`src/rtl/mem_hex_dumper.sv`:
```
// Drains the receive RAM over the UART TX handshake as uppercase ASCII hex:
// "HH HH ... HH\r\n", reading bytes from address 0 up to the saturated length.
module mem_hex_dumper #(
  parameter int D_WIDTH = 8,
  parameter int A_WIDTH = 4
) (
  input  logic               i_clk,
  input  logic               i_n_rst,
  input  logic               i_start,
  input  logic [A_WIDTH:0]   i_len,
  output logic [A_WIDTH-1:0] o_raddr,
  input  logic [D_WIDTH-1:0] i_rdata,
  output logic               o_tx_start,
  output logic [7:0]         o_tx_data,
  input  logic               i_tx_busy,
  output logic               o_busy,
  output logic               o_done
);

  localparam logic [A_WIDTH:0] DEPTH = {1'b1, {A_WIDTH{1'b0}}};

  typedef enum logic [2:0] {
    S_IDLE   = 3'd0,
    S_RD_REQ = 3'd1,
    S_RD_CAP = 3'd2,
    S_TX_REQ = 3'd3,
    S_TX_ACK = 3'd4,
    S_TX_END = 3'd5,
    S_DONE   = 3'd6
  } state_t;

  typedef enum logic [2:0] {
    SEL_HI = 3'd0,
    SEL_LO = 3'd1,
    SEL_SP = 3'd2,
    SEL_CR = 3'd3,
    SEL_LF = 3'd4
  } sel_t;

  function automatic logic [7:0] hex_char(input logic [3:0] n);
    if (n < 4'd10) begin
      return 8'h30 + {4'd0, n};
    end else begin
      return 8'h37 + {4'd0, n};
    end
  endfunction

  function automatic logic [7:0] char_of(input sel_t sel, input logic [7:0] b);
    case (sel)
      SEL_HI:  return hex_char(b[7:4]);
      SEL_LO:  return hex_char(b[3:0]);
      SEL_SP:  return 8'h20;
      SEL_CR:  return 8'h0D;
      SEL_LF:  return 8'h0A;
      default: return 8'h00;
    endcase
  endfunction

  state_t             r_state, w_state;
  sel_t               r_sel, w_sel;
  logic [A_WIDTH:0]   r_idx, w_idx;
  logic [A_WIDTH:0]   r_cnt, w_cnt;
  logic [7:0]         r_byte, w_byte;
  logic [A_WIDTH-1:0] r_raddr, w_raddr;
  logic               r_tx_start, w_tx_start;
  logic [7:0]         r_tx_data, w_tx_data;
  logic               r_busy, w_busy;
  logic               r_done, w_done;

  logic [A_WIDTH:0]   w_len_sat;
  logic [A_WIDTH:0]   w_idx_inc;
  logic [7:0]         w_char;

  assign w_len_sat = (i_len > DEPTH) ? DEPTH : i_len;
  assign w_idx_inc = r_idx + {{A_WIDTH{1'b0}}, 1'b1};
  assign w_char    = char_of(r_sel, r_byte);

  // State and datapath registers, all cleared asynchronously so a reset withdraws any pending request.
  always_ff @(posedge i_clk or negedge i_n_rst) begin
    if (!i_n_rst) begin
      r_state    <= S_IDLE;
      r_sel      <= SEL_HI;
      r_idx      <= '0;
      r_cnt      <= '0;
      r_byte     <= 8'h00;
      r_raddr    <= '0;
      r_tx_start <= 1'b0;
      r_tx_data  <= 8'h00;
      r_busy     <= 1'b0;
      r_done     <= 1'b0;
    end else begin
      r_state    <= w_state;
      r_sel      <= w_sel;
      r_idx      <= w_idx;
      r_cnt      <= w_cnt;
      r_byte     <= w_byte;
      r_raddr    <= w_raddr;
      r_tx_start <= w_tx_start;
      r_tx_data  <= w_tx_data;
      r_busy     <= w_busy;
      r_done     <= w_done;
    end
  end

  // Next-state and next-register values; tx_start and done default low so they pulse for one cycle.
  always_comb begin
    w_state    = r_state;
    w_sel      = r_sel;
    w_idx      = r_idx;
    w_cnt      = r_cnt;
    w_byte     = r_byte;
    w_raddr    = r_raddr;
    w_tx_start = 1'b0;
    w_tx_data  = r_tx_data;
    w_busy     = r_busy;
    w_done     = 1'b0;

    case (r_state)
      S_IDLE: begin
        if (i_start) begin
          w_cnt   = w_len_sat;
          w_idx   = '0;
          w_raddr = '0;
          w_busy  = 1'b1;
          if (w_len_sat == '0) begin
            w_sel   = SEL_CR;
            w_state = S_TX_REQ;
          end else begin
            w_state = S_RD_REQ;
          end
        end else begin
          w_state = S_IDLE;
        end
      end

      S_RD_REQ: begin
        w_raddr = r_idx[A_WIDTH-1:0];
        w_state = S_RD_CAP;
      end

      S_RD_CAP: begin
        w_byte  = i_rdata[7:0];
        w_sel   = SEL_HI;
        w_state = S_TX_REQ;
      end

      S_TX_REQ: begin
        if (!i_tx_busy) begin
          w_tx_start = 1'b1;
          w_tx_data  = w_char;
          w_state    = S_TX_ACK;
        end else begin
          w_state = S_TX_REQ;
        end
      end

      S_TX_ACK: begin
        if (i_tx_busy) begin
          w_state = S_TX_END;
        end else begin
          w_state = S_TX_ACK;
        end
      end

      S_TX_END: begin
        if (!i_tx_busy) begin
          // The last byte of the dump is followed by CR instead of a space.
          case (r_sel)
            SEL_HI: begin
              w_sel   = SEL_LO;
              w_state = S_TX_REQ;
            end
            SEL_LO: begin
              if (w_idx_inc < r_cnt) begin
                w_sel = SEL_SP;
              end else begin
                w_sel = SEL_CR;
              end
              w_state = S_TX_REQ;
            end
            SEL_SP: begin
              w_idx   = w_idx_inc;
              w_raddr = w_idx_inc[A_WIDTH-1:0];
              w_state = S_RD_REQ;
            end
            SEL_CR: begin
              w_sel   = SEL_LF;
              w_state = S_TX_REQ;
            end
            SEL_LF: begin
              w_done  = 1'b1;
              w_busy  = 1'b0;
              w_raddr = '0;
              w_state = S_DONE;
            end
            default: begin
              w_busy  = 1'b0;
              w_state = S_IDLE;
            end
          endcase
        end else begin
          w_state = S_TX_END;
        end
      end

      S_DONE: begin
        w_state = S_IDLE;
      end

      default: begin
        w_busy  = 1'b0;
        w_state = S_IDLE;
      end
    endcase
  end

  assign o_raddr    = r_raddr;
  assign o_tx_start = r_tx_start;
  assign o_tx_data  = r_tx_data;
  assign o_busy     = r_busy;
  assign o_done     = r_done;

endmodule

```
`config.mk`:
```
export PLATFORM = asap7
export DESIGN_NAME = mem_hex_dumper
export DESIGN_NICKNAME = d
export VERILOG_FILES = /design/src/rtl/mem_hex_dumper.sv
export SDC_FILE = /design/constraint.sdc
export NUM_CORES = 1
export LEC_CHECK = 0
export BUFFER_PORTS_ARGS = -buffer_cell BUFx4_ASAP7_75t_R
export CORE_UTILIZATION = 56
export CORNER = TC
export DETAILED_ROUTE_END_ITERATION = 10
export HOLD_SLACK_MARGIN = 2.0
export PLACE_DENSITY_LB_ADDON = 0.25
export SLEW_MARGIN = 40
export SYNTH_ARGS = -nofsm -noshare
export SYNTH_HDL_FRONTEND = slang
export SYNTH_SLANG_ARGS = --single-unit
```
`constraint.sdc`:
```
# times in ps, capacitances in fF
create_clock -name i_clk -period 320 [get_ports i_clk]
set_input_delay 96 -clock i_clk [delete_from_list [all_inputs] [get_ports i_clk]]
set_output_delay 96 -clock i_clk [all_outputs]
set_load 3 [all_outputs]
```
==> impl_metrics.py, run 1 <==
metrics = {
    "timing": {
        "setup_viol": 0,
        "fin_crit_sh_pct": 88.6,
        "finalSetupTns_ps": 0,
        "period_minus_slack_ps": 283,
        "slew_violations": 0,
        "worstMarginPinSlew_ps": 104,
        "holdWs_ps": 52.1,
        "hold_viol": 0,
        "finClkSkew_ps": 4.60,
        "rsz0062_at_grt": "no",
        "slew_headroom_pct": 67.5,
        "fmax_ghz": 3.53,
    },
    "placement": {
        "routabilityCongestion": 0.545,
        "place_inst": 360,
        "portBuffers": 30,
        "placed_area_sq_um": 39.2,
        "dp_hpwl_um": 446,
    },
    "flow_run": {
        "max_cap_violations": 0,
    },
    "die": {
        "start_util_pct": 58.3,
        "die_width_um": 9.80,
        "dieArea_sq_um": 96.0,
        "core_area_sq_um": 58.4,
        "std_cell_rows": 28,
        "fp.dieH_um": 9.80,
        "pin_count": 32,
    },
    "synth": {
        "yosys.area_share.simple_pct": 19.6,
        "postSynthAreaPerCell_sq_um": 0.139,
        "yosysSeqAreaShare_pct": 42.3,
        "yosysMostFrequentCell": "DFFASRHQNx1",
        "synth_fa_ha_area_share_pct": 0,
        "ys_seq_elements": 38,
        "synth_xor_area_share_pct": 2.44,
        "synth_area_leader_cell": "DFFASRHQNx1",
        "yosys.area.top_type_share_pct": 42.3,
        "synthTopCellsByCount": "DFFASRHQNx1 (38), INVx1 (32), AO21x1 (23)",
        "synthTopCellsByArea": "DFFASRHQNx1 (42%), AO21x1 (5.9%), OR3x1 (4.4%), OA21x2 (4.2%), INVx1 (4.1%)",
        "yosys_most_used_dff": "DFFASRHQNx1",
        "postSynthCellCount": 245,
        "synth_warnings": 1,
        "syn-cell-area_sq_um": 34.0,
        "synth-async-reset-ratio_pct": 100,
        "synth_comb_area_leader": "compound AO/OA/AOI/OAI gates",
        "yosysUniqueCellTypes": 38,
        "synth_compound_area_share_pct": 25.7,
    },
    "clock_network": {
        "cts_resized": 0,
        "clock_latency_ps": 52,
        "cts_htree_levels": 2,
        "postCtsSetupRepairBufs": 0,
        "cts_root_buffer": "BUFx2",
        "cts_sinks": 38,
        "postCtsHoldBufs": 0,
        "cts_inserted_buffers": 5,
        "cts_max_path_buffers": 2,
        "cts_tree": "built",
        "clkTransAtPathRegs_ps": 33,
    },
    "min_path": {
        "min_path_type": "in -> async",
    },
    "routing": {
        "via_per_inst": 6.73,
        "drt_wl_total_um": 576,
        "first_pass_iters": 3,
        "drt_iter0_drc": 64,
        "antenna_left": 0,
        "drcViolationCount": 0,
        "vias": 2470,
        "routedWlPerCell_um": 1.57,
    },
    "power_and_ir_drop": {
        "vdd_ir_drop_max_mv": 4.20,
        "p_total_uw": 800,
        "p_per_area_mw_per_mm2": 20100,
        "p_leak_uw": 0.0272,
    },
    "finish": {
        "final_cells": 367,
        "num-nets-final": 328,
        "fin_area_sq_um": 39.8,
        "ff_latch_area_sq_um": 14.4,
        "fill_cells": 353,
        "syn2layout_area_growth_pct": 16.8,
        "insertedDiodeCount": 0,
        "layout-drive-gt1-share_pct": 27.3,
        "multiInputGateArea_sq_um": 16.3,
    },
    "global_route": {
        "grt_pass1_vias": 2224,
        "grt_max_degree": 39,
        "grt_pass1_wl_um": 987,
        "track_usage_pct": 7.82,
        "grt_overflow": 0,
    },
    "worst_setup_path": {
        "worstRegToRegCells": 5,
        "cp.arrival_ps": 317,
        "worstSetupEndpointType": "flip-flop",
        "critPathKind": "reg -> reg",
        "cp_max_fo": 7,
        "worst-endpoint-required_ps": 354,
        "rrSetupSlack_ps": 37,
        "crit_path_start_kind": "flip-flop",
    },
    "outcome": {
        "outcome": "finished clean",
    },
}
cell families (layout without fill, tap and decap cells):
kind of cell	count (synthesis)	count (layout)
AND/OR/NAND/NOR	73	73
buffers and inverters	49	78
flip-flops	38	38
AO/OA/AOI/OAI	78	78
XOR/XNOR	5	5
other	2	39
metrics by stage:
stage / setup slack [ps] / utilization, %
floorplan: 48.9 / -
global placement: 24.6 / 67.2
detailed placement: 19.2 / 67.2
CTS: 37.6 / 68.1
global route: 28.5 / 68.1
finish: 36.5 / 68.1
worst max-delay path: stages (launching register included):
cell and delay, ps:
DFFASRHQNx1 88, NAND2x1 42, NOR2x1 39, OR3x1 42, OA211x2 39, AOI21x1 13
state kept, by name, indices dropped and copies added, names as in the netlist:
register / flops
o_busy: 1
o_done: 1
o_raddr: 4
o_tx_data: 7
o_tx_start: 1
r_byte: 8
r_cnt: 5
r_idx: 5
r_sel: 3
r_state: 3
layout make-up:
| type | count | share of cell area [%] |
|---|---|---|
| clock buffer | 7 | 1.28 |
| inverter | 36 | 4.40 |
| multi-input combinational | 156 | 40.9 |
| sequential | 38 | 36.2 |
| tap | 56 | 4.11 |
| tie | 39 | 4.29 |
| timing repair buffer | 35 | 8.80 |
routing by layer:
layer	up-vias	wire length, um	GRT usage [%]
M1	937	-	-
M2	1370	235	19.1
M3	149	264	14.1
M4	14	59	2.85
M5	0	16	2.49
M6	0	0	0
M7	-	0	0
worst paths after layout:
kind | to | start
worst max-delay path | o_raddr[0]$_DFFE_PN0P_ | r_sel[0]$_DFFE_PN0P_
worst min-delay path | r_byte[6]$_DFFE_PN0P_ | i_n_rst
worst max register to register | o_raddr[0]$_DFFE_PN0P_ | r_sel[0]$_DFFE_PN0P_
worst min register to register | o_raddr[2]$_DFFE_PN0P_ | o_raddr[2]$_DFFE_PN0P_
max in group asynchronous | o_raddr[2]$_DFFE_PN0P_ | i_n_rst
min in group i_clk | o_raddr[2]$_DFFE_PN0P_ | o_raddr[2]$_DFFE_PN0P_
report_power, final:
part / internal, uW / switching, uW / leakage (uW)
Combinational: 224 / 217 / 0.0204
Clock: 22.1 / 42.8 / 0.000477
Sequential: 219 / 74.7 / 0.00637
Total: 466 / 335 / 0.0272
cell usage in the layout, fill, tap and decap left out, types with 4 or more instances in the layout:
| cell | n |
|---|---|
| AND2x2 | 9 |
| AND3x1 | 13 |
| AO21x1 | 23 |
| AOI21x1 | 6 |
| AOI22x1 | 4 |
| BUFx2 | 7 |
| BUFx3 | 5 |
| BUFx4 | 30 |
| DFFASRHQNx1 | 38 |
| INVx1 | 32 |
| NAND2x1 | 10 |
| NOR2x1 | 10 |
| OA211x2 | 6 |
| OA21x2 | 14 |
| OAI21x1 | 9 |
| OAI22x1 | 4 |
| OR3x1 | 17 |
| OR4x1 | 5 |
| TIEHIx1 | 38 |
(Power assumes the default switching activity.)
==> run 2: changes to the inputs <==
Settings changed: CORE_UTILIZATION 56 to 35, GPL_ROUTABILITY_DRIVEN set to 0.
==> run 2 against run 1 <==
Die area up 47%. Wire length up 11%. Combinational power grew 2%. Largest cell class unchanged. Critical endpoint is now r_idx[1]$_DFFE_PN0P_. Highest routed layer unchanged. Clock power is 7.9% higher. Design area is 1.5% higher. Clock skew shrank 0.097 ps. Register-to-register slack worse by 3 ps. Final cell count is 4.4% higher. Largest power group unchanged.
==> impl_metrics.py, run 2 (synthesis results as in run 1) <==
metrics = {
    "power_and_ir_drop": {
        "pwr-share-clk_pct": 8.7,
        "p_switching_uw": 335,
        "pwr-share-comb_pct": 55.5,
        "p_leak_uw": 0.0275,
        "p_seq_share_pct": 35.9,
        "vdd_ir_drop_max_mv": 3.66,
        "p_total_uw": 807,
        "swShare_pct": 41.5,
        "intPower_uw": 472,
        "p_per_area_mw_per_mm2": 20000,
    },
    "finish": {
        "fin_area_sq_um": 40.3,
        "insertedDiodeCount": 0,
        "layout-drive-gt1-share_pct": 27.3,
        "largest_reg_flops": 8,
        "top_register": "r_byte",
        "final_cells": 383,
        "num-nets-final": 329,
        "final_cell_mix": "DFFASRHQNx1 (38), TIEHIx1 (38), INVx1 (32)",
        "syn2layout_area_growth_pct": 18.5,
    },
    "global_route": {
        "grt_max_degree": 39,
        "track_usage_pct": 5.90,
        "grt_pass1_wl_um": 1060,
        "grt_overflow": 0,
        "grt_pass1_vias": 2269,
    },
    "timing": {
        "slew_headroom_pct": 67.4,
        "rsz0062_at_grt": "no",
        "setup_viol": 0,
        "finalSetupTns_ps": 0,
        "finClkSkew_ps": 4.50,
        "fmax_ghz": 3.49,
        "period_minus_slack_ps": 286,
        "fin_crit_sh_pct": 89.5,
        "slew_violations": 0,
        "hold_viol": 0,
        "worstMarginPinSlew_ps": 104,
    },
    "die": {
        "pin_count": 32,
        "fp.dieH_um": 11.9,
        "die_width_um": 11.9,
        "std_cell_rows": 36,
        "core_area_sq_um": 95.5,
        "start_util_pct": 35.6,
        "dieArea_sq_um": 141,
    },
    "clock_network": {
        "cts_tree": "built",
        "postCtsHoldBufs": 0,
        "postCtsSetupRepairBufs": 0,
        "cts_resized": 0,
        "cts_root_buffer": "BUFx2",
        "cts_sinks": 38,
        "clock_latency_ps": 52,
        "clkTransAtPathRegs_ps": 33,
        "cts_htree_levels": 2,
        "cts_max_path_buffers": 2,
        "cts_inserted_buffers": 5,
    },
    "routing": {
        "drt_wl_total_um": 637,
        "first_pass_iters": 4,
        "routedWlPerCell_um": 1.66,
        "antenna_left": 0,
        "drcViolationCount": 0,
        "drt_iter0_drc": 53,
        "vias": 2404,
        "via_per_inst": 6.28,
    },
    "worst_setup_path": {
        "critPathKind": "reg -> reg",
        "crit_path_start_kind": "flip-flop",
        "worst-endpoint-required_ps": 368,
        "worstSetupEndpointType": "flip-flop",
        "cp_max_fo": 10,
        "cp.arrival_ps": 335,
    },
    "placement": {
        "placed_area_sq_um": 39.8,
        "dp_hpwl_um": 497,
        "portBuffers": 30,
        "place_inst": 377,
    },
    "min_path": {
        "min_path_type": "in -> async",
    },
    "outcome": {
        "outcome": "finished clean",
    },
    "flow_run": {
        "max_cap_violations": 0,
    },
}
## run 2: cell types whose count changed in the layout (fill, tap and decap cells not counted)
cell	previous run	this run
BUFx8	0	1
BUFx3	5	6
BUFx2	7	5
## run 2: critical path: stages, from the launching register on
cell	delay, ps
DFFASRHQNx1	101
NAND2x1	29
OR5x1	57
AO32x1	44
AO21x1	26
OA21x2	24
## run 2: final cells by class
| type | count | area [sq um] |
|---|---|---|
| inverters | 36 | 1.75 |
| repair buffers | 36 | 3.59 |
| multi-input cells | 156 | 16.3 |
| tie cells | 39 | 1.71 |
| fillers | 549 | 55.2 |
| clock buffers | 6 | 0.539 |
| flip-flops and latches | 38 | 14.4 |
| well taps | 72 | 2.10 |
## run 2: stage by stage
step | setup slack (ps) | hold slack [ps] | util [%]
final | 33.6 | 54.0 | 42.2
after global routing | 22.8 | 52.2 | 42.2
after CTS | 34.9 | 54.5 | 42.2
after detailed placement | 17.2 | 58.5 | 41.7
after global placement | 23.4 | 57.5 | 41.7
after floorplan | 48.9 | 54.7 | -
## run 2: final timing paths
path	endpoint	slack, ps	cells past startpoint	from
worst max register to register	r_idx[1]$_DFFE_PN0P_	34	5	r_sel[2]$_DFFE_PN0P_
worst min register to register	r_cnt[0]$_DFFE_PN0P_	56	1	r_cnt[0]$_DFFE_PN0P_
max in group asynchronous	o_raddr[3]$_DFFE_PN0P_	237	1	i_n_rst
worst max-delay path	r_idx[1]$_DFFE_PN0P_	34	5	r_sel[2]$_DFFE_PN0P_
worst min-delay path	r_byte[5]$_DFFE_PN0P_	54	1	i_n_rst
min in group i_clk	r_cnt[0]$_DFFE_PN0P_	56	1	r_cnt[0]$_DFFE_PN0P_
## run 2: metal layers
| metal | track usage (%) | wire length, um | vias up | share of wire, % |
|---|---|---|---|---|
| M1 | - | - | 938 | - |
| M2 | 14.1 | 264 | 1333 | 41 |
| M3 | 11.2 | 297 | 119 | 47 |
| M4 | 1.89 | 57 | 14 | 8.9 |
| M5 | 1.87 | 18 | 0 | 2.8 |
| M6 | 0 | 0 | 0 | 0 |
| M7 | 0 | 0 | - | 0 |
## run 2: power by group through the flow
stage | combinational, uW | clock [uW] | sequential, uW
2_1_floorplan | 402 | 0 | 273
3_3_place_gp | 448 | 0 | 294
3_5_place_dp | 450 | 0 | 295
4_1_cts | 451 | 71.5 | 290
5_1_grt | 473 | 75.8 | 294
6_report | 448 | 70.0 | 289
==> run 3: changes to the inputs <==
--- a/config.mk
+++ b/config.mk
@@ -9,4 +9,5 @@
 export CORE_UTILIZATION = 35
 export CORNER = TC
+export CTS_BUF_LIST = BUFx2_ASAP7_75t_R
 export DETAILED_ROUTE_END_ITERATION = 10
 export GPL_ROUTABILITY_DRIVEN = 0
--- a/constraint.sdc
+++ b/constraint.sdc
@@ -3,3 +3,3 @@
 set_input_delay 96 -clock i_clk [delete_from_list [all_inputs] [get_ports i_clk]]
 set_output_delay 96 -clock i_clk [all_outputs]
-set_load 3 [all_outputs]
+set_load 2 [all_outputs]
==> run 3 against run 2 <==
Power down 2.3%. Design area down 0.29%. Clock skew decreased by 0.40 ps. Largest cell class unchanged. Sequential power about the same. Critical path type unchanged. Flip-flop and latch count unchanged. First-iteration DRC count decreased by 9.4%. Maximum frequency up 0.35%.
==> impl_metrics.py, run 3 (synthesis results as in run 1) <==
metrics = {
    "outcome": {
        "outcome": "finished clean",
    },
    "global_route": {
        "grt_pass1_wl_um": 1060,
        "grt_pass1_vias": 2270,
        "grt_max_degree": 39,
        "grt_overflow": 0,
        "track_usage_pct": 5.89,
    },
    "routing": {
        "drt_iter0_drc": 48,
        "drt_wl_total_um": 635,
        "via_per_inst": 6.25,
        "antenna_left": 0,
        "routedWlPerCell_um": 1.66,
        "vias": 2395,
        "first_pass_iters": 3,
        "drcViolationCount": 0,
    },
    "min_path": {
        "min_path_type": "in -> async",
    },
    "placement": {
        "dp_hpwl_um": 497,
        "portBuffers": 30,
    },
    "finish": {
        "top_register": "r_byte",
        "final_cell_mix": "DFFASRHQNx1 (38), TIEHIx1 (38), INVx1 (32)",
        "fill_cells": 550,
        "num-nets-final": 329,
        "syn2layout_area_growth_pct": 18.2,
        "layout-drive-gt1-share_pct": 27.3,
        "largest_reg_flops": 8,
        "insertedDiodeCount": 0,
    },
    "worst_setup_path": {
        "reg2reg_from": "r_sel[0]$_DFFE_PN0P_",
        "critPathKind": "reg -> reg",
        "cp_max_fo": 7,
        "worstRegToRegCells": 5,
        "crit_path_start_kind": "flip-flop",
        "r2r-end": "o_raddr[0]$_DFFE_PN0P_",
        "rrSetupSlack_ps": 35,
        "crit_start": "r_sel[0]$_DFFE_PN0P_",
        "worstSetupEndpointType": "flip-flop",
        "cp.arrival_ps": 320,
        "worst-endpoint-required_ps": 354,
    },
    "clock_network": {
        "cts_max_path_buffers": 2,
        "postCtsHoldBufs": 0,
        "cts_root_buffer": "BUFx2",
        "cts_tree": "built",
        "postCtsSetupRepairBufs": 0,
        "cts_htree_levels": 2,
        "cts_inserted_buffers": 5,
        "clkTransAtPathRegs_ps": 34,
        "clock_latency_ps": 52,
        "cts_sinks": 38,
        "cts_resized": 0,
    },
    "power_and_ir_drop": {
        "vdd_ir_drop_max_mv": 3.65,
        "p_leak_uw": 0.0273,
        "p_per_area_mw_per_mm2": 19600,
    },
    "die": {
        "fp.dieH_um": 11.9,
        "core_area_sq_um": 95.5,
        "die_width_um": 11.9,
        "dieArea_sq_um": 141,
        "pin_count": 32,
        "start_util_pct": 35.6,
        "std_cell_rows": 36,
    },
    "timing": {
        "hold_viol": 0,
        "fin_crit_sh_pct": 89.2,
        "period_minus_slack_ps": 285,
        "rsz0062_at_grt": "no",
        "worstMarginPinSlew_ps": 104,
        "finalSetupTns_ps": 0,
        "slew_violations": 0,
        "fmax_ghz": 3.50,
        "holdWs_ps": 54.4,
        "setup_viol": 0,
        "slew_headroom_pct": 67.4,
        "finClkSkew_ps": 4.10,
    },
    "flow_run": {
        "max_cap_violations": 0,
    },
}
## run 3: critical path, stage by stage, from the launching register on
cell and delay [ps]:
DFFASRHQNx1 89, NAND2x1 43, NOR2x1 40, OR3x1 42
OA211x2 39, AOI21x1 13
## run 3: cell type report
class	instances	area [sq um]	area share, %
clock buffers	5	0.365	0.906
clock inverters	1	0.0583	0.145
inverters	36	1.75	4.35
multi-input cells	156	16.3	40.4
flip-flops and latches	38	14.4	35.8
well taps	72	2.10	5.22
tie cells	39	1.71	4.24
repair buffers	36	3.59	8.92
## run 3: metal layers
layer  GRT usage (%)  wire length (um)  vias up  share of wire, %
M1                 -                 -      938                 -
M4              1.89                57       14               9.0
M2              14.1               263     1329                41
M5              1.78                18        0               2.8
M7                 0                 0        -                 0
M3              11.2               296      114                47
M6                 0                 0        0                 0
## run 3: stage by stage
step	power (uW)	setup slack [ps]	cells	utilization, %	cell area, sq um
after CTS	793	35.2	383	42.1	40.2
after global placement	732	23.4	377	41.7	39.8
after floorplan	665	48.9	282	-	35.7
after global routing	824	23.6	383	42.1	40.2
final	788	34.6	383	42.1	40.2
after detailed placement	735	17.2	377	41.7	39.8
## run 3: worst max path at each step
stage	endpoint	cells past startpoint
after floorplan	r_sel[0]$_DFFE_PN0P_	6
after global placement	r_sel[0]$_DFFE_PN0P_	6
after detailed placement	r_sel[0]$_DFFE_PN0P_	6
after CTS	o_raddr[0]$_DFFE_PN0P_	5
after global routing	o_raddr[0]$_DFFE_PN0P_	5
final	o_raddr[0]$_DFFE_PN0P_	5
## run 3: power breakdown
group	internal [uW]	switching (uW)	total, uW	leakage (uW)
sequential	219	69.9	289	0.00637
combinational	226	212	438	0.0205
clock	16.9	43.8	60.7	0.000392
